This run uses the ASAP7 PDK with modified .lib files. The gates' delay, capacitance and power values were changed, so the results differ from those of the original ASAP7. The other PDK files (.lef, .gds, wire RC) are unchanged.

===== src/rtl/heartbeat_gen.sv =====
// Processor-side heartbeat transmitter: kick-gated Gray-code heartbeat with
// stall on kick timeout or injected fault, FDU POR hold and prime reporting.
module heartbeat_gen #(
    parameter int unsigned BEAT_PERIOD  = 5000000,
    parameter int unsigned KICK_TIMEOUT = 25000000
) (
    input  logic       clk,
    input  logic       reset,
    input  logic       kick,
    input  logic       fault_inject,
    input  logic       por_in,
    input  logic [1:0] prime_in,
    input  logic       unit_id,
    output logic [2:0] hb,
    output logic       is_prime,
    output logic       sw_reset,
    output logic [1:0] status
);

    localparam int unsigned BW = $clog2(BEAT_PERIOD) + 1;
    localparam int unsigned KW = $clog2(KICK_TIMEOUT) + 1;

    typedef enum logic [1:0] {
        S_IDLE    = 2'b00,
        S_RUN     = 2'b01,
        S_STALLED = 2'b10,
        S_PORHOLD = 2'b11
    } state_t;

    state_t          state;
    state_t          state_d;
    logic            por_q1;
    logic            por_s;
    logic [BW-1:0]   beat_cnt;
    logic [KW-1:0]   kick_cnt;
    logic            beat_wrap;
    logic            kick_expired;
    logic            run_stay;
    logic            kick_live;
    logic            prime_match;

    // Next Gray code in the 000,001,011,010,110,111,101,100 ring
    function automatic logic [2:0] gray_next(input logic [2:0] g);
        logic [2:0] n;
        case (g)
            3'b000:  n = 3'b001;
            3'b001:  n = 3'b011;
            3'b011:  n = 3'b010;
            3'b010:  n = 3'b110;
            3'b110:  n = 3'b111;
            3'b111:  n = 3'b101;
            3'b101:  n = 3'b100;
            default: n = 3'b000;
        endcase
        return n;
    endfunction

    // POR request synchronizer
    always_ff @(posedge clk or negedge reset) begin
        if (!reset) begin
            por_q1 <= 1'b0;
            por_s  <= 1'b0;
        end else begin
            por_q1 <= por_in;
            por_s  <= por_q1;
        end
    end

    // State register
    always_ff @(posedge clk or negedge reset) begin
        if (!reset) state <= S_IDLE;
        else        state <= state_d;
    end

    // Next-state logic and counter controls
    always_comb begin
        state_d      = state;
        beat_wrap    = (beat_cnt == BW'(BEAT_PERIOD - 1));
        kick_expired = (kick_cnt == KW'(KICK_TIMEOUT - 1));
        prime_match  = (!unit_id && prime_in == 2'b01) || (unit_id && prime_in == 2'b10);
        if (por_s) begin
            state_d = S_PORHOLD;
        end else begin
            case (state)
                S_PORHOLD: state_d = S_IDLE;
                S_IDLE:    if (kick && !fault_inject) state_d = S_RUN;
                S_RUN: begin
                    if (fault_inject)               state_d = S_STALLED;
                    else if (!kick && kick_expired) state_d = S_STALLED;
                end
                S_STALLED: if (kick && !fault_inject) state_d = S_RUN;
                default:   state_d = state;
            endcase
        end
        run_stay  = (state == S_RUN) && (state_d == S_RUN);
        // Any change of state other than RUN<->STALLED restarts the kick watchdog
        kick_live = (state == S_RUN || state == S_STALLED) &&
                    (state_d == S_RUN || state_d == S_STALLED);
    end

    // Counters and registered outputs
    always_ff @(posedge clk or negedge reset) begin
        if (!reset) begin
            beat_cnt <= '0;
            kick_cnt <= '0;
            hb       <= 3'b000;
            sw_reset <= 1'b0;
            is_prime <= 1'b0;
        end else begin
            if (run_stay) beat_cnt <= beat_wrap ? '0 : beat_cnt + BW'(1);
            else          beat_cnt <= '0;

            if (!kick_live || kick)                     kick_cnt <= '0;
            else if (kick_cnt != KW'(KICK_TIMEOUT))     kick_cnt <= kick_cnt + KW'(1);

            if (state_d == S_PORHOLD)     hb <= 3'b000;
            else if (run_stay && beat_wrap) hb <= gray_next(hb);

            sw_reset <= (state_d == S_PORHOLD);
            is_prime <= (state_d != S_PORHOLD) && prime_match;
        end
    end

    assign status = state;

endmodule


===== config.mk =====
export PLATFORM = asap7
export DESIGN_NAME = heartbeat_gen
export DESIGN_NICKNAME = d
export VERILOG_FILES = /design/src/rtl/heartbeat_gen.sv
export SDC_FILE = /design/constraint.sdc
export NUM_CORES = 1
export LEC_CHECK = 0
export BUFFER_PORTS_ARGS = -buffer_cell BUFx2_ASAP7_75t_R
export CORE_UTILIZATION = 48
export CORNER = TC
export CTS_CLUSTER_SIZE = 14
export DETAILED_ROUTE_END_ITERATION = 12
export PLACE_DENSITY = 0.74
export SETUP_SLACK_MARGIN = 20.0
export SYNTH_ARGS = -nofsm -noshare
export SYNTH_HDL_FRONTEND = slang
export SYNTH_SLANG_ARGS = --single-unit
export TC_NLDM_LIB_FILES = /design/modified/asap7sc7p5t_AO_RVT_TT_nldm_211120.lib /design/modified/asap7sc7p5t_INVBUF_RVT_TT_nldm_220122.lib /design/modified/asap7sc7p5t_OA_RVT_TT_nldm_211120.lib /design/modified/asap7sc7p5t_SIMPLE_RVT_TT_nldm_211120.lib /design/modified/asap7sc7p5t_SEQ_RVT_TT_nldm_220123.lib

===== constraint.sdc =====
# times in ps, capacitances in fF
create_clock -name clk -period 570 [get_ports clk]
set_input_delay 57 -clock clk [delete_from_list [all_inputs] [get_ports clk]]
set_output_delay 57 -clock clk [all_outputs]
set_load 0.5 [all_outputs]

===== asap7_excerpts/config.mk =====
# Excerpt of asap7/config.mk
# A value set with ?= is a default, which the design's own settings replace.
export DONT_USE_CELLS          = *x1p*_ASAP7* *xp*_ASAP7*
export DONT_USE_CELLS          += SDF* ICG*
export IO_PLACER_H             ?= M4
export IO_PLACER_V             ?= M5
export PLACE_DENSITY ?= 0.60
export MIN_ROUTING_LAYER       ?= M2
export MIN_CLK_ROUTING_LAYER   ?= M4
export MAX_ROUTING_LAYER       ?= M7

===== asap7_excerpts/tech.lef =====
# Excerpt of asap7/lef/asap7_tech_1x_201209.lef
LAYER M2
  TYPE ROUTING ;
  DIRECTION HORIZONTAL ;
  WIDTH 0.018 ;
  PITCH 0.045 0.036 ;
END M2
LAYER M3
  TYPE ROUTING ;
  DIRECTION VERTICAL ;
  PITCH 0.036 ;
  WIDTH 0.018 ;
END M3
LAYER M4
  TYPE ROUTING ;
  DIRECTION HORIZONTAL ;
  PITCH 0.048 ;
  WIDTH 0.024 ;
END M4
LAYER M5
  TYPE ROUTING ;
  DIRECTION VERTICAL ;
  PITCH 0.048 ;
  WIDTH 0.024 ;
END M5
LAYER M6
  TYPE ROUTING ;
  DIRECTION HORIZONTAL ;
  PITCH 0.064 ;
  WIDTH 0.032 ;
END M6
LAYER M7
  TYPE ROUTING ;
  DIRECTION VERTICAL ;
  PITCH 0.064 ;
  WIDTH 0.032 ;
  TYPE ROUTING ;
  DIRECTION VERTICAL ;
END M7
# Excerpt of asap7/lef/asap7sc7p5t_28_R_1x_220121a.lef
SITE asap7sc7p5t
  CLASS CORE ;
  SIZE 0.054 BY 0.270 ;
END asap7sc7p5t

===== asap7_excerpts/setRC.tcl =====
# Excerpt of asap7/setRC.tcl
# Resistance in kohm and capacitance in fF, per um of wire. Final timing uses extracted values instead.
set_layer_rc -layer M2 -resistance 4.62311E-02 -capacitance 1.84542E-01
set_layer_rc -layer M3 -resistance 3.63251E-02 -capacitance 1.53955E-01
set_layer_rc -layer M4 -resistance 2.03083E-02 -capacitance 1.89434E-01
set_layer_rc -layer M5 -resistance 1.93005E-02 -capacitance 1.71593E-01
set_layer_rc -layer M6 -resistance 1.18619E-02 -capacitance 1.76146E-01
set_layer_rc -layer M7 -resistance 1.25311E-02 -capacitance 1.47030E-01
set_wire_rc -signal -resistance 3.23151E-02 -capacitance 1.73323E-01
set_wire_rc -clock -resistance 5.13971E-02 -capacitance 1.44549E-01

===== asap7_excerpts/modified/cells.lib =====
/* modified .lib: these are not the original PDK's values */
/* An excerpt, not the whole library; the values are the modified ones that the flow read. Cells:
   for some kinds of gate, the type with the most total area after synthesis (run 1). It also covers
   part of the worst setup path after synthesis (run 1). Delay tables are given for some arcs of
   that path, cut to the rows and columns near its slews and loads. Where several tables fit an
   arc's edges, the slowest sets its delay; tables that set no delay on this path are left out. The
   other tables are samples, cut to their first index points. All files have the units and
   conditions of the first. Everything else is left out. */
/* /design/modified/asap7sc7p5t_AO_RVT_TT_nldm_211120.lib (modified) */
library (asap7sc7p5t_AO_RVT_TT_nldm_211120) {
  delay_model : table_lookup;
  capacitive_load_unit (1,ff);
  leakage_power_unit : "1pW";
  time_unit : "1ps";
  voltage_unit : "1V";
  nom_voltage : 0.7;
  lu_table_template (delay_template_7x7_x1) {
    variable_1 : input_net_transition;
    variable_2 : total_output_net_capacitance;
  }
  cell (AOI211x1_ASAP7_75t_R) {
    area : 0.17496;
    leakage_power () {
      value : 52.124;
    }
    pin (Y) {
      direction : output;
      function : "(!A1 * !B * !C) + (!A2 * !B * !C)";
      max_capacitance : 46.08;
      timing () {
        related_pin : "A1";
        timing_sense : negative_unate;
        timing_type : combinational;
        cell_rise (delay_template_7x7_x1) {
          index_1 ("5, 10");
          index_2 ("0.72, 1.44, 2.88");
          values ( \
            "16.7392, 22.0266, 32.5425", \
            "18.381, 23.6826, 34.2173" \
          );
        }
      }
    }
    pin (A1) {
      direction : input;
      capacitance : 0.763857;
    }
    pin (A2) {
      direction : input;
      capacitance : 0.841704;
    }
    pin (B) {
      direction : input;
      capacitance : 0.819025;
    }
    pin (C) {
      direction : input;
      capacitance : 0.896697;
    }
  }
}
/* /design/modified/asap7sc7p5t_INVBUF_RVT_TT_nldm_220122.lib (modified) */
library (asap7sc7p5t_INVBUF_RVT_TT_nldm_211120) {
  lu_table_template (delay_template_7x7_x1) {
    variable_1 : input_net_transition;
    variable_2 : total_output_net_capacitance;
  }
  cell (BUFx2_ASAP7_75t_R) {
    area : 0.0729;
    leakage_power () {
      value : 70.9415;
    }
    pin (Y) {
      direction : output;
      function : "A";
      max_capacitance : 92.16;
    }
    pin (A) {
      direction : input;
      capacitance : 0.560993;
    }
  }
  cell (BUFx3_ASAP7_75t_R) {
    area : 0.08748;
    pin (Y) {
      direction : output;
      function : "A";
      max_capacitance : 92.16;
      timing () {
        related_pin : "A";
        timing_sense : positive_unate;
        timing_type : combinational;
        cell_fall (delay_template_7x7_x1) {
          index_1 ("20, 40");
          index_2 ("2.88, 5.76, 11.52");
          values ( \
            "35.1428, 40.5606, 49.9903", \
            "44.3085, 49.906, 59.6172" \
          );
        }
      }
    }
    pin (A) {
      direction : input;
      capacitance : 0.661069;
    }
  }
  cell (INVx1_ASAP7_75t_R) {
    area : 0.04374;
    leakage_power () {
      value : 37.8575;
    }
    pin (Y) {
      direction : output;
      function : "!A";
      max_capacitance : 46.08;
      timing () {
        related_pin : "A";
        timing_sense : negative_unate;
        timing_type : combinational;
        cell_rise (delay_template_7x7_x1) {
          index_1 ("5, 10");
          index_2 ("0.72, 1.44, 2.88");
          values ( \
            "6.69994, 9.54601, 15.1082", \
            "8.43838, 11.2674, 16.7935" \
          );
        }
      }
    }
    pin (A) {
      direction : input;
      capacitance : 0.564134;
    }
  }
}
/* /design/modified/asap7sc7p5t_OA_RVT_TT_nldm_211120.lib (modified) */
library (asap7sc7p5t_OA_RVT_TT_nldm_211120) {
  lu_table_template (delay_template_7x7_x1) {
    variable_1 : input_net_transition;
    variable_2 : total_output_net_capacitance;
  }
  cell (OAI21x1_ASAP7_75t_R) {
    area : 0.11664;
    leakage_power () {
      value : 72.8442;
    }
    pin (Y) {
      direction : output;
      function : "(!A1 * !A2) + (!B)";
      max_capacitance : 46.08;
      timing () {
        related_pin : "A1";
        timing_sense : negative_unate;
        timing_type : combinational;
        cell_rise (delay_template_7x7_x1) {
          index_1 ("5, 10");
          index_2 ("0.72, 1.44");
          values ( \
            "12.6046, 16.0813", \
            "14.4553, 17.9669" \
          );
        }
      }
    }
    pin (A1) {
      direction : input;
      capacitance : 1.45724;
    }
    pin (A2) {
      direction : input;
      capacitance : 1.24777;
    }
    pin (B) {
      direction : input;
      capacitance : 1.6384;
    }
  }
}
/* /design/modified/asap7sc7p5t_SIMPLE_RVT_TT_nldm_211120.lib (modified) */
library (asap7sc7p5t_SIMPLE_RVT_TT_nldm_211120) {
  lu_table_template (delay_template_7x7_x1) {
    variable_1 : input_net_transition;
    variable_2 : total_output_net_capacitance;
  }
  power_lut_template (power_template_7x7_x1) {
    variable_1 : input_transition_time;
    variable_2 : total_output_net_capacitance;
  }
  cell (AND2x4_ASAP7_75t_R) {
    area : 0.1458;
    pin (Y) {
      direction : output;
      function : "(A * B)";
      max_capacitance : 184.32;
      timing () {
        related_pin : "B";
        timing_sense : positive_unate;
        timing_type : combinational;
        cell_rise (delay_template_7x7_x1) {
          index_1 ("10, 20");
          index_2 ("2.88, 5.76, 11.52");
          values ( \
            "26.8379, 31.5996, 39.9539", \
            "31.0915, 35.8411, 44.194" \
          );
        }
      }
    }
    pin (A) {
      direction : input;
      capacitance : 1.09442;
    }
    pin (B) {
      direction : input;
      capacitance : 1.05547;
    }
  }
  cell (AND3x1_ASAP7_75t_R) {
    area : 0.08748;
    leakage_power () {
      value : 41.3116;
    }
    pin (Y) {
      direction : output;
      function : "(A * B * C)";
      max_capacitance : 46.08;
      internal_power () {
        related_pin : "C";
        rise_power (power_template_7x7_x1) {
          index_1 ("5, 10, 20");
          index_2 ("0.72, 1.44");
          values ( \
            "0.0807658, 0.084289", \
            "0.0781099, 0.0814716", \
            "0.0741944, 0.0772445" \
          );
        }
      }
    }
    pin (A) {
      direction : input;
      capacitance : 0.631038;
    }
    pin (B) {
      direction : input;
      capacitance : 0.591726;
    }
    pin (C) {
      direction : input;
      capacitance : 0.59095;
    }
  }
  cell (NAND2x1_ASAP7_75t_R) {
    area : 0.08748;
    leakage_power () {
      value : 54.7413;
    }
    pin (Y) {
      direction : output;
      function : "(!A) + (!B)";
      max_capacitance : 46.08;
      timing () {
        related_pin : "A";
        timing_sense : negative_unate;
        timing_type : combinational;
        cell_rise (delay_template_7x7_x1) {
          index_1 ("5, 10, 20");
          index_2 ("0.72, 1.44, 2.88");
          values ( \
            "17.7448, 22.8136, 32.7", \
            "20.6782, 25.9133, 35.7667", \
            "26.9337, 32.0702, 42.0457" \
          );
        }
      }
    }
    pin (A) {
      direction : input;
      capacitance : 0.861459;
    }
    pin (B) {
      direction : input;
      capacitance : 0.861588;
    }
  }
  cell (NOR2x1_ASAP7_75t_R) {
    area : 0.08748;
    leakage_power () {
      value : 44.3139;
    }
    pin (Y) {
      direction : output;
      function : "(!A * !B)";
      max_capacitance : 46.08;
      timing () {
        related_pin : "A";
        timing_sense : negative_unate;
        timing_type : combinational;
        cell_rise (delay_template_7x7_x1) {
          index_1 ("5, 10");
          index_2 ("0.72, 1.44, 2.88");
          values ( \
            "12.5348, 16.324, 23.7889", \
            "14.5655, 18.3847, 25.8884" \
          );
        }
      }
    }
    pin (A) {
      direction : input;
      capacitance : 0.86117;
    }
    pin (B) {
      direction : input;
      capacitance : 0.874775;
    }
  }
  cell (OR3x1_ASAP7_75t_R) {
    area : 0.08748;
    leakage_power () {
      value : 48.4054;
    }
    pin (Y) {
      direction : output;
      function : "(A) + (B) + (C)";
      max_capacitance : 46.08;
    }
    pin (A) {
      direction : input;
      capacitance : 0.703896;
    }
    pin (B) {
      direction : input;
      capacitance : 0.658144;
    }
    pin (C) {
      direction : input;
      capacitance : 0.658484;
    }
  }
  cell (OR5x1_ASAP7_75t_R) {
    area : 0.11664;
    pin (Y) {
      direction : output;
      function : "(A) + (B) + (C) + (D) + (E)";
      max_capacitance : 46.08;
      timing () {
        related_pin : "D";
        timing_sense : positive_unate;
        timing_type : combinational;
        cell_fall (delay_template_7x7_x1) {
          index_1 ("20, 40, 80");
          index_2 ("0.72, 1.44, 2.88");
          values ( \
            "67.9425, 74.3691, 84.7051", \
            "72.9825, 79.4278, 89.7335", \
            "80.7334, 87.3459, 97.8905" \
          );
        }
      }
    }
    pin (A) {
      direction : input;
      capacitance : 0.614827;
    }
    pin (B) {
      direction : input;
      capacitance : 0.558904;
    }
    pin (C) {
      direction : input;
      capacitance : 0.556927;
    }
    pin (D) {
      direction : input;
      capacitance : 0.557677;
    }
    pin (E) {
      direction : input;
      capacitance : 0.602073;
    }
  }
  cell (TIEHIx1_ASAP7_75t_R) {
    area : 0.04374;
    leakage_power () {
      value : 0.534868;
    }
    pin (H) {
      direction : output;
      function : "1";
    }
  }
  cell (XOR2x2_ASAP7_75t_R) {
    area : 0.16038;
    leakage_power () {
      value : 177.078;
    }
    pin (Y) {
      direction : output;
      function : "(A * !B) + (!A * B)";
      max_capacitance : 92.16;
      timing () {
        related_pin : "B";
        timing_sense : negative_unate;
        timing_type : combinational;
        when : "A";
        cell_rise (delay_template_7x7_x1) {
          index_1 ("40, 80");
          index_2 ("1.44, 2.88");
          values ( \
            "58.0089, 63.1372", \
            "69.1621, 74.2002" \
          );
        }
      }
      internal_power () {
        related_pin : "B";
        when : "!A";
        rise_power (power_template_7x7_x1) {
          index_1 ("5, 10, 20");
          index_2 ("1.44, 2.88, 5.76");
          values ( \
            "0.1327, 0.13685, 0.142155", \
            "0.130822, 0.135201, 0.140579", \
            "0.128954, 0.132853, 0.135977" \
          );
        }
      }
    }
    pin (A) {
      direction : input;
      capacitance : 1.13263;
    }
    pin (B) {
      direction : input;
      capacitance : 1.1956;
    }
  }
}
/* /design/modified/asap7sc7p5t_SEQ_RVT_TT_nldm_220123.lib (modified) */
library (asap7sc7p5t_SEQ_RVT_TT_nldm_220123) {
  lu_table_template (delay_template_7x7) {
    variable_1 : input_net_transition;
    variable_2 : total_output_net_capacitance;
  }
  power_lut_template (passive_power_template_7x1) {
    variable_1 : input_transition_time;
  }
  cell (DFFASRHQNx1_ASAP7_75t_R) {
    area : 0.37908;
    leakage_power () {
      value : 138.506;
    }
    pin (QN) {
      direction : output;
      function : "IQN";
      max_capacitance : 46.08;
      timing () {
        related_pin : "CLK";
        timing_sense : non_unate;
        timing_type : rising_edge;
        cell_fall (delay_template_7x7) {
          index_1 ("5, 10");
          index_2 ("1.44, 2.88, 5.76");
          values ( \
            "74.4102, 86.0366, 103.226", \
            "76.6181, 88.2501, 105.439" \
          );
        }
      }
    }
    pin (CLK) {
      direction : input;
      capacitance : 0.421238;
      internal_power () {
        when : "(!D * !RESETN * !SETN * !QN)";
        rise_power (passive_power_template_7x1) {
          index_1 ("5, 10, 20");
          values ( \
            "0.178899, 0.176952, 0.173683" \
          );
        }
      }
    }
    pin (D) {
      direction : input;
      capacitance : 0.511128;
    }
    pin (RESETN) {
      direction : input;
      capacitance : 0.673209;
    }
    pin (SETN) {
      direction : input;
      capacitance : 0.9823;
    }
    ff (IQN,IQNN) {
      clear : "!SETN";
      clocked_on : "CLK";
      next_state : "!D";
      preset : "!RESETN";
    }
  }
}

Results with the modified .lib:
Cells and area after synthesis (run 1), for the excerpt's cell types.
Instances and area: DFFASRHQNx1 (count 59, area 22.366 sq um); AND3x1 (count 45, area 3.937 sq um); XOR2x2 (count 13, area 2.085 sq um); NAND2x1 (count 22, area 1.925 sq um); OR3x1 (count 18, area 1.575 sq um); OAI21x1 (count 12, area 1.400 sq um); INVx1 (count 24, area 1.050 sq um); OR5x1 (count 7, area 0.816 sq um); NOR2x1 (count 6, area 0.525 sq um); BUFx2 (count 5, area 0.364 sq um); AOI211x1 (count 2, area 0.350 sq um); AND2x4 (count 1, area 0.146 sq um); BUFx3 (count 1, area 0.087 sq um); TIEHIx1 (count 1, area 0.044 sq um); other types (12) (count 61, area 6.430 sq um); all cells (count 277, area 43.098 sq um).

Slew, load and delay along the worst setup path after synthesis (run 1). OpenSTA, ideal clock, no wires.

Path type: register to register. Launch clock arrival: 0.0 ps.

Arcs: DFFASRHQNx1 (arc CLK to QN, edges rise to fall, input slew 0.0 ps, load capacitance 4.33 fF, cell delay 92.5 ps, arrival at the output 92.5 ps); OR5x1 (arc E to Y, edges fall to fall, input slew 60.6 ps, load capacitance 0.66 fF, cell delay 76.3 ps, arrival at the output 168.8 ps); BUFx3 (arc A to Y, edges fall to fall, input slew 23.1 ps, load capacitance 5.61 fF, cell delay 41.7 ps, arrival at the output 210.5 ps); OR5x1 (arc C to Y, edges fall to fall, input slew 25.2 ps, load capacitance 4.61 fF, cell delay 93.9 ps, arrival at the output 304.4 ps); OR5x1 (arc D to Y, edges fall to fall, input slew 60.8 ps, load capacitance 2.73 fF, cell delay 92.9 ps, arrival at the output 397.3 ps); OR4x1 (arc D to Y, edges fall to fall, input slew 44.3 ps, load capacitance 3.01 fF, cell delay 77.6 ps, arrival at the output 474.9 ps); XOR2x2 (arc B to Y, edges fall to rise, input slew 43.0 ps, load capacitance 1.05 fF, cell delay 57.5 ps, arrival at the output 532.4 ps); AND2x4 (arc B to Y, edges rise to rise, input slew 15.7 ps, load capacitance 0.51 fF, cell delay 25.3 ps, arrival at the output 557.7 ps).

Arrival: 557.7 ps. Data required time: 545.7 ps. Slack: -12.0 ps.

Results with the modified .lib:
==> results of run 1 <==
sequential cells by signal (all words and copies together) (netlist names):
register,cells
kick_cnt,26
por_q1,1
beat_cnt,24
is_prime,1
hb,3
sw_reset,1
por_s,1
status,2
worst max-delay path: cells and delay by family, from the launching register on:
| kind | cells | cell delay [ps] |
|---|---|---|
| flops | 1 | 96 |
| simple gates | 5 | 358 |
| xor+xnor | 1 | 57 |
Yosys cell counts, types with 2 or more instances:
master	instances	area share
XNOR2x2	2	0.0074
OR5x1	7	0.019
DFFASRHQNx1	59	0.52
INVx1	24	0.024
AND5x1	7	0.019
OR4x1	9	0.021
NOR2x1	6	0.012
AND3x1	45	0.091
OR3x1	18	0.037
BUFx2	5	0.0085
OR2x2	13	0.026
XOR2x2	13	0.048
NAND3x1	2	0.0074
AND2x2	14	0.028
OA211x2	3	0.0081
AOI211x1	2	0.0081
NAND2x1	22	0.045
OAI21x1	12	0.032
OA21x2	3	0.0071
AND4x1	5	0.012
routing by layer:
metal  routed length, um  share of wire  GRT usage  vias up
M6                     0              0          0        0
M5                    24          0.033     0.0255        0
M4                    41          0.057     0.0159       24
M3                   376           0.52      0.146      133
M7                     0              0          0        -
M1                     -              -          -     1096
M2                   278           0.39      0.154     1628
power by group:
part           internal, mW  switching, mW  total, mW
registers            0.0464       0.000918     0.0473
clock network        0.0615         0.0451      0.107
logic               0.00359        0.00908     0.0127
metrics by stage:
| step | utilization | hold slack [ps] | power (mW) | setup TNS [ps] |
|---|---|---|---|---|
| 2_1_floorplan | - | 29.9 | 0.0567 | -7.90 |
| 3_3_place_gp | 0.569 | 58.4 | 0.0612 | 0 |
| 3_5_place_dp | 0.569 | 58.3 | 0.0613 | 0 |
| 4_1_cts | 0.598 | 1.40 | 0.167 | 0 |
| 5_1_grt | 0.601 | 2.28 | 0.172 | 0 |
| 6_report | 0.601 | 3.88 | 0.167 | 0 |
logic make-up (layout without fill, tap and decap cells):
| group | count (synthesis) | after routing | synth area share |
|---|---|---|---|
| AO/OA/AOI/OAI | 22 | 22 | 0.0643 |
| XOR/XNOR | 15 | 15 | 0.0558 |
| buffers and inverters | 30 | 70 | 0.0348 |
| flip-flops | 59 | 59 | 0.519 |
| other | 1 | 59 | 0.00101 |
| AND/OR/NAND/NOR | 150 | 150 | 0.325 |
cell type report:
| type | count | area (um^2) |
|---|---|---|
| timing repair buffer | 30 | 2.35 |
| clock inverter | 2 | 0.160 |
| tie | 59 | 2.58 |
| inverter | 24 | 1.05 |
| sequential | 59 | 22.4 |
| clock buffer | 14 | 2.17 |
| multi-input combinational | 187 | 19.2 |
| tap | 68 | 1.98 |
| fill | 456 | 34.4 |
worst max path at each step:
stage | start | to | cells past startpoint
finish | kick_cnt[4]$_DFFE_PN0P_ | kick_cnt[21]$_DFFE_PN0P_ | 6
floorplan | kick_cnt[0]$_DFFE_PN0P_ | kick_cnt[21]$_DFFE_PN0P_ | 7
global placement | kick_cnt[3]$_DFFE_PN0P_ | kick_cnt[21]$_DFFE_PN0P_ | 6
detailed placement | kick_cnt[3]$_DFFE_PN0P_ | kick_cnt[21]$_DFFE_PN0P_ | 6
global route | kick_cnt[4]$_DFFE_PN0P_ | kick_cnt[17]$_DFFE_PN0P_ | 7
CTS | kick_cnt[3]$_DFFE_PN0P_ | kick_cnt[21]$_DFFE_PN0P_ | 6
what timing repair did:
item	in CTS	in global routing
setup endpoints to repair	0	2
hold endpoints to repair	29	1
setup buffers	0	1
hold buffers	3	2
==> out/metrics.yaml, run 1 <==
drt:
  dr.pass1.iters: 2
  vias: 2881
  drc: 0
  wirelength_um: 721
  antenna_left: 0
  drtIter0Drc: 56
  post_drt_wl_per_cell_um: 1.63
  via_per_inst: 6.50
placement:
  place_inst: 421
  port_buffers: 14
  dp_worst_setup_slack_ps: 39.0
  place_congestion: 0.526
  placed_cell_area_um2: 49.1
  dp_hpwl_um: 516
setup_path:
  crit_top_cell: "OR5x1"
  path_cells: "OR5x1, OR5x1, OR5x1, OR4x1, XOR2x2, AND2x4"
  critical_path_class: "flip-flop to flip-flop"
  start_kind: "flip-flop"
  r2r-start: "kick_cnt[4]$_DFFE_PN0P_"
  path_max_fanout: 4
  r2r_end: "kick_cnt[21]$_DFFE_PN0P_"
  r2r_setup_slack_ps: 30
  max_stage_delay_ps: 96
  end_kind: "flip-flop"
  slowest_stage: "DFFASRHQNx1"
  crit_required_ps: 639
  r2r_cells: 6
  arrival_ps: 610
floorplan:
  chipHeight_um: 11.5
  die_width_um: 11.5
  initial_core_util: 0.500
  core-area_um2: 86.3
  rows: 34
  ioPinCount: 15
  die_area_um2: 132
power:
  ir_drop_v: 0.00153
  leakagePower_nw: 18.5
  power_density_nw_per_um2: 3210
synthesis:
  synth_seq_area_share: 0.519
  ys_ff_latch: 59
  synth-main-ff-cell: "DFFASRHQNx1"
  ys_types: 26
  synthArstFlopShare: 1.00
  avgSynthCellArea_um2: 0.156
  ys_warn_count: 1
  netlist_instances: 277
  synth_area_um2: 43.1
sta:
  slew_headroom: 0.196
  fmax_ghz: 1.85
  fin_crit_ps: 540
  hold_violations: 0
  fin_worst_skew_ps: 10.7
  fin_ws_ps: 30.0
  rsz0062_at_grt: "false"
  setup_viol: 0
  tightest_slew_ps: 257
  min_period_over_period: 0.947
  slew_violations: 0
layout:
  syn_to_final_growth_pct: 20.3
  drive_above_1_share: 0.256
  layout.cells.non_filler: 443
  antennaDiodeCount: 0
  final_nets: 378
  final_area_um2: 51.8
  mostFrequentLayoutCells: "DFFASRHQNx1, TIEHIx1, AND3x1"
cts:
  clk_latency_ps: 97
  clockBufferDepth: 2
  cts_buffers: 9
  clk_pin_slew_ps: 50
  cts_tree: "built"
  cts_root_buffer: "BUFx2"
  post_cts_resize_count: 0
  htree_levels: 3
  clock_sinks: 59
grt:
  globalRouteOverflowTotal: 0
  grt_usage: 0.0700
  grt_max_degree: 32
  grt_pass1_wl_mm: 1.22
  grt_pass1_vias: 2739
status:
  status: "finished clean"
flow_run:
  maxCapViolCount: 0
worst_hold_path:
  min_path_type: "primary input to asynchronous set/reset pin"
Note: power is estimated with default switching activity, not from simulation.
==> inputs of run 2 (changes only) <==
CORE_UTILIZATION = 40   (was 48)
CTS_CLUSTER_SIZE = 24   (was 14)
PLACE_DENSITY = 0.65   (was 0.74)
Results with the modified .lib:
==> out/metrics.yaml, run 2 (synthesized netlist as in run 1, its figures left out) <==
sta:
  min_period_over_period: 0.936  # -0.0118
  fmax_ghz: 1.88  # +1.3%
  setup_viol: 0  # unchanged
  slew_headroom: 0.207  # +0.0111
  tightest_slew_ps: 254  # -3.56 ps
  whs_ps: 0.182  # -3.69 ps
  slew_violations: 0  # unchanged
  fin_ws_ps: 36.7  # +6.73 ps
  fin_crit_ps: 533  # -6.73 ps
  hold_violations: 0  # unchanged
  rsz0062_at_grt: "false"
  fin_worst_skew_ps: 8.77  # -1.98 ps
cts:
  cts_tree: "built"
  cts_buffers: 9  # unchanged
  clock_sinks: 59  # unchanged
  clk_pin_slew_ps: 44  # -6 ps
  post_cts_resize_count: 0  # unchanged
  htree_levels: 3  # unchanged
  clockBufferDepth: 2  # unchanged
  clk_latency_ps: 94  # -3 ps
  cts_root_buffer: "BUFx2"
flow_run:
  maxCapViolCount: 0  # unchanged
floorplan:
  initial_core_util: 0.407  # -0.0924
  rows: 38  # +12%
  die_width_um: 12.4  # +7.9%
  ioPinCount: 15  # unchanged
  die_area_um2: 153  # +16%
  core-area_um2: 106  # +23%
  chipHeight_um: 12.4  # +7.9%
power:
  pwr-share-comb: 0.088  # +0.012
  swShare: 0.366  # +0.0353
  ir_drop_v: 0.00119  # -22%
  leakagePower_nw: 18.3  # -1.4%
  power.share.sequential: 0.331  # +0.047
  intPower_mw: 0.0907  # -19%
  clockPowerShare: 0.582  # -0.058
  power_density_nw_per_um2: 2770  # -14%
  switchingPower_mw: 0.0524  # -5.0%
placement:
  place_inst: 431  # +2.4%
  dp_hpwl_um: 498  # -3.6%
  place_congestion: 0.499  # -5.2%
  dp_worst_setup_slack_ps: 32.6  # -6.35 ps
  port_buffers: 14  # unchanged
drt:
  vias: 2850  # -1.1%
  drtIter0Drc: 77  # +38%
  post_drt_wl_per_cell_um: 1.56  # -4.2%
  dr.pass1.iters: 4  # +2
  wirelength_um: 706  # -2.1%
  antenna_left: 0  # unchanged
  drc: 0  # unchanged
  via_per_inst: 6.29  # -3.3%
worst_hold_path:
  min_path_type: "primary input to asynchronous set/reset pin"
setup_path:
  path_delay_family: "simple AND/OR/NAND/NOR gates"
  end_kind: "flip-flop"
  r2r-start: "beat_cnt[2]$_DFF_PN0_"
  r2r_end: "beat_cnt[23]$_DFF_PN0_"
  r2r_setup_slack_ps: 37  # +7 ps
  slowest_stage: "DFFASRHQNx1"
  max_stage_delay_ps: 102  # +6 ps
  path_cells: "OR5x1, OR5x1, OR4x1, OR4x1, XOR2x2, AND2x2"
  arrival_ps: 607  # -2 ps
  r2r_cells: 6  # unchanged
  path_max_fanout: 5  # +1
  start_kind: "flip-flop"
  crit_required_ps: 644  # +4 ps
  critical_path_class: "flip-flop to flip-flop"
  critPathBufInv: 0  # unchanged
layout:
  final_nets: 380  # +0.53%
  register_area_um2: 22.4  # unchanged
  multi_input_area_um2: 19.2  # unchanged
  regMostFlops: "kick_cnt"
  syn_to_final_growth_pct: 20.0
  layout.cells.non_filler: 453  # +2.3%
  largest_registers: "kick_cnt x26, beat_cnt x24, hb x3"
  n_fill_cell: 544  # +19%
  largest_reg_flops: 26  # unchanged
  mostFrequentLayoutCells: "DFFASRHQNx1, TIEHIx1, AND3x1"
  drive_above_1_share: 0.260  # +0.00395
  antennaDiodeCount: 0  # unchanged
grt:
  grt_pass1_vias: 2764  # +0.91%
  grt_max_degree: 42  # +31%
  globalRouteOverflowTotal: 0  # unchanged
  grt_pass1_wl_mm: 1.20  # -2.0%
  grt_usage: 0.0598  # -0.0101
status:
  status: "finished clean"
run 2: cell type report:
cell class / instances / area share
clock buffer: 14 / 0.0307
clock inverter: 2 / 0.00338
inverter: 24 / 0.0203
multi-input combinational: 187 / 0.371
sequential: 59 / 0.433
tap: 76 / 0.0429
tie: 59 / 0.0499
timing repair buffer: 32 / 0.0491
run 2: worst max-delay path by stage:
stage	startpoint	to	slack, ps	cells past startpoint
finish	beat_cnt[2]$_DFF_PN0_	beat_cnt[23]$_DFF_PN0_	37	6
global route	beat_cnt[2]$_DFF_PN0_	beat_cnt[23]$_DFF_PN0_	20	6
CTS	kick_cnt[3]$_DFFE_PN0P_	kick_cnt[21]$_DFFE_PN0P_	24	6
detailed placement	kick_cnt[3]$_DFFE_PN0P_	kick_cnt[21]$_DFFE_PN0P_	33	6
global placement	kick_cnt[3]$_DFFE_PN0P_	kick_cnt[21]$_DFFE_PN0P_	39	6
floorplan	kick_cnt[0]$_DFFE_PN0P_	kick_cnt[21]$_DFFE_PN0P_	-8	7
run 2: power by group through the flow:
stage	logic [mW]	registers (mW)	clock network (mW)
2_1_floorplan	0.00738	0.0493	0
3_3_place_gp	0.0121	0.0491	0
3_5_place_dp	0.0122	0.0491	0
4_1_cts	0.0126	0.0473	0.0853
5_1_grt	0.0137	0.0474	0.0891
6_report	0.0126	0.0473	0.0832
run 2: stage by stage:
| step | utilization | setup TNS, ps | power [mW] | instance area, um^2 |
|---|---|---|---|---|
| 3_5_place_dp | 0.467 | 0 | 0.0614 | 49.5 |
| 3_3_place_gp | 0.467 | 0 | 0.0612 | 49.5 |
| 4_1_cts | 0.486 | 0 | 0.145 | 51.5 |
| 2_1_floorplan | - | -7.90 | 0.0567 | 45.6 |
| 5_1_grt | 0.489 | 0 | 0.150 | 51.7 |
| 6_report | 0.489 | 0 | 0.143 | 51.7 |
run 2: routing by layer:
layer | wire length [um] | part of all wire | vias to the layer above | track usage
M7 | 0 | 0 | - | 0
M6 | 0 | 0 | 0 | 0
M5 | 18 | 0.025 | 0 | 0.0158
M4 | 47 | 0.067 | 24 | 0.0192
M3 | 376 | 0.53 | 119 | 0.130
M2 | 263 | 0.37 | 1607 | 0.126
M1 | - | - | 1100 | -
run 2: what timing repair did:
item / 4_1_cts / 5_1_grt
hold endpoints to repair: 2 / 1
setup buffers: 0 / 2
hold buffers: 3 / 1
endpoints found under the setup margin: 0 / 1
==> inputs of run 3 (changes only) <==
BUFFER_PORTS_ARGS = not set   (was -buffer_cell BUFx2_ASAP7_75t_R)
DONT_BUFFER_PORTS = 1   (was not set)
PLACE_DENSITY = 0.64   (was 0.65)
Results with the modified .lib:
==> out/metrics.yaml, run 3 (synthesized netlist as in run 1, its figures left out) <==
cts:
  cts_buffers: 9  # unchanged
  clk_latency_ps: 93  # about the same
  htree_levels: 3  # unchanged
  clock_sinks: 59  # unchanged
  clk_pin_slew_ps: 41  # -2 ps
  cts_root_buffer: "BUFx2"
  cts_tree: "built"
  clockBufferDepth: 2  # unchanged
layout:
  final_util: 0.489  # +0.000551
  register_area_um2: 22.4  # unchanged
  largest_registers: "kick_cnt x26, beat_cnt x24, hb x3"
  final_nets: 377  # -0.79%
  layout.cells.non_filler: 449  # -0.88%
  multi_input_area_um2: 19.2  # about the same
  mostFrequentLayoutCells: "DFFASRHQNx1, TIEHIx1, AND3x1"
  drive_above_1_share: 0.255  # -0.00526
  syn_to_final_growth_pct: 20.1
  regMostFlops: "kick_cnt"
  largest_reg_flops: 26  # unchanged
  n_fill_cell: 526  # -3.3%
  final_area_um2: 51.8  # +0.11%
  antennaDiodeCount: 0  # unchanged
setup_path:
  arrival_ps: 610  # +3 ps
  path_cells: "OR5x1, OR5x1, OR5x1, OR4x1, XOR2x2, AND2x4"
  end_kind: "flip-flop"
  max_stage_delay_ps: 99  # -3 ps
  path_max_fanout: 4  # -1
  crit_required_ps: 640  # -4 ps
  start_kind: "flip-flop"
  critical_path_class: "flip-flop to flip-flop"
  crit_top_cell: "OR5x1"
  slowest_stage: "DFFASRHQNx1"
sta:
  hold_violations: 0  # unchanged
  fin_crit_ps: 540  # +6.42 ps
  finalSetupTns_ps: 0  # unchanged
  slew_headroom: 0.204  # -0.00304
  min_period_over_period: 0.947  # +0.0113
  fin_worst_skew_ps: 7.33  # -1.44 ps
  slew_violations: 0  # unchanged
  fmax_ghz: 1.85  # -1.2%
  setup_viol: 0  # unchanged
  rsz0062_at_grt: "false"
  tightest_slew_ps: 255  # +0.973 ps
floorplan:
  initial_core_util: 0.407  # unchanged
  core-area_um2: 106  # unchanged
  ioPinCount: 15  # unchanged
  rows: 38  # unchanged
  die_area_um2: 153  # unchanged
  die_width_um: 12.4  # unchanged
  chipHeight_um: 12.4  # unchanged
placement:
  dp_hpwl_um: 474  # -4.7%
  placed_cell_area_um2: 48.4  # -2.1%
  place_congestion: 0.501  # +0.46%
  place_inst: 417  # -3.2%
  port_buffers: 0  # -14
grt:
  globalRouteOverflowTotal: 0  # unchanged
  grt_pass1_vias: 2734  # -1.1%
  grt_pass1_wl_mm: 1.19  # -0.83%
  grt_max_degree: 52  # +24%
  grt_usage: 0.0595  # -0.000394
drt:
  drc: 0  # unchanged
  drtIter0Drc: 90  # +17%
  wirelength_um: 691  # -2.1%
  dr.pass1.iters: 4  # unchanged
  post_drt_wl_per_cell_um: 1.54  # -1.3%
  via_per_inst: 6.29  # about the same
  vias: 2824  # -0.91%
  antenna_left: 0  # unchanged
status:
  status: "finished clean"
power:
  intPower_mw: 0.0951  # +4.9%
  clockPowerShare: 0.592  # +0.010
  ir_drop_v: 0.00147  # +24%
  power_density_nw_per_um2: 2840  # +2.5%
  power.share.sequential: 0.322  # -0.009
  switchingPower_mw: 0.0517  # -1.3%
  pwr-share-comb: 0.086  # -0.002
  leakagePower_nw: 18.4  # +0.88%
  swShare: 0.352  # -0.0141
flow_run:
  maxCapViolCount: 0  # unchanged
worst_hold_path:
  min_path_type: "primary input to flip-flop"
## run 3: what timing repair did
item / in CTS / in global routing
endpoints found under the setup margin: 0 / 2
hold endpoints to repair: 62 / 1
setup buffers: 0 / 2
hold buffers: 14 / 1
## run 3: area by class of cell
class                           count  area share
Clock buffer                       13      0.0324
Clock inverter                      2     0.00282
Inverter                           24      0.0203
Multi-Input combinational cell    187       0.371
Sequential cell                    59       0.432
Tap cell                           76      0.0428
Tie cell                           59      0.0499
Timing Repair Buffer               29      0.0487
## run 3: path summary, 6_finish.rpt
kind                                         start                       end  cells after the start  slack (ps)
max                        kick_cnt[3]$_DFFE_PN0P_  kick_cnt[21]$_DFFE_PN0P_                      6          30
min                                         por_in          por_q1$_DFF_PN0_                      3          11
max reg2reg                kick_cnt[3]$_DFFE_PN0P_  kick_cnt[21]$_DFFE_PN0P_                      6          30
min reg2reg                       por_q1$_DFF_PN0_           por_s$_DFF_PN0_                      1          56
max in group asynchronous                    reset  kick_cnt[10]$_DFFE_PN0P_                      5         437
min in group asynchronous                    reset   kick_cnt[9]$_DFFE_PN0P_                      4          26
## run 3: metrics by stage
| step | hold WS [ps] | total power, mW | worst slack, ps |
|---|---|---|---|
| 2_1_floorplan | 29.9 | 0.0567 | -7.90 |
| 3_3_place_gp | 31.1 | 0.0575 | 39.2 |
| 3_5_place_dp | 31.1 | 0.0576 | 35.2 |
| 4_1_cts | 3.75 | 0.149 | 30.8 |
| 5_1_grt | 4.64 | 0.153 | 19.0 |
| 6_report | 10.8 | 0.147 | 30.3 |
## run 3: power groups by stage
stage / Sequential (mW) / Combinational (mW) / Clock (mW)
floorplan: 0.0493 / 0.00738 / 0
global placement: 0.0491 / 0.00843 / 0
detailed placement: 0.0491 / 0.00846 / 0
CTS: 0.0473 / 0.0125 / 0.0891
global route: 0.0473 / 0.0138 / 0.0923
finish: 0.0473 / 0.0127 / 0.0869
## run 3: routing by layer
metal	track usage	vias to the layer above	wire length [um]
M7	0	-	0
M6	0	0	0
M5	0.0161	0	23
M4	0.0182	23	42
M3	0.123	122	354
M2	0.133	1586	271
M1	-	1093	-
## run 3: worst max-delay path, delay by kind of cell, from the launching register on
kind          cells  cell delay [ps]
flops             1               99
simple gates      5              362
xor+xnor          1               57
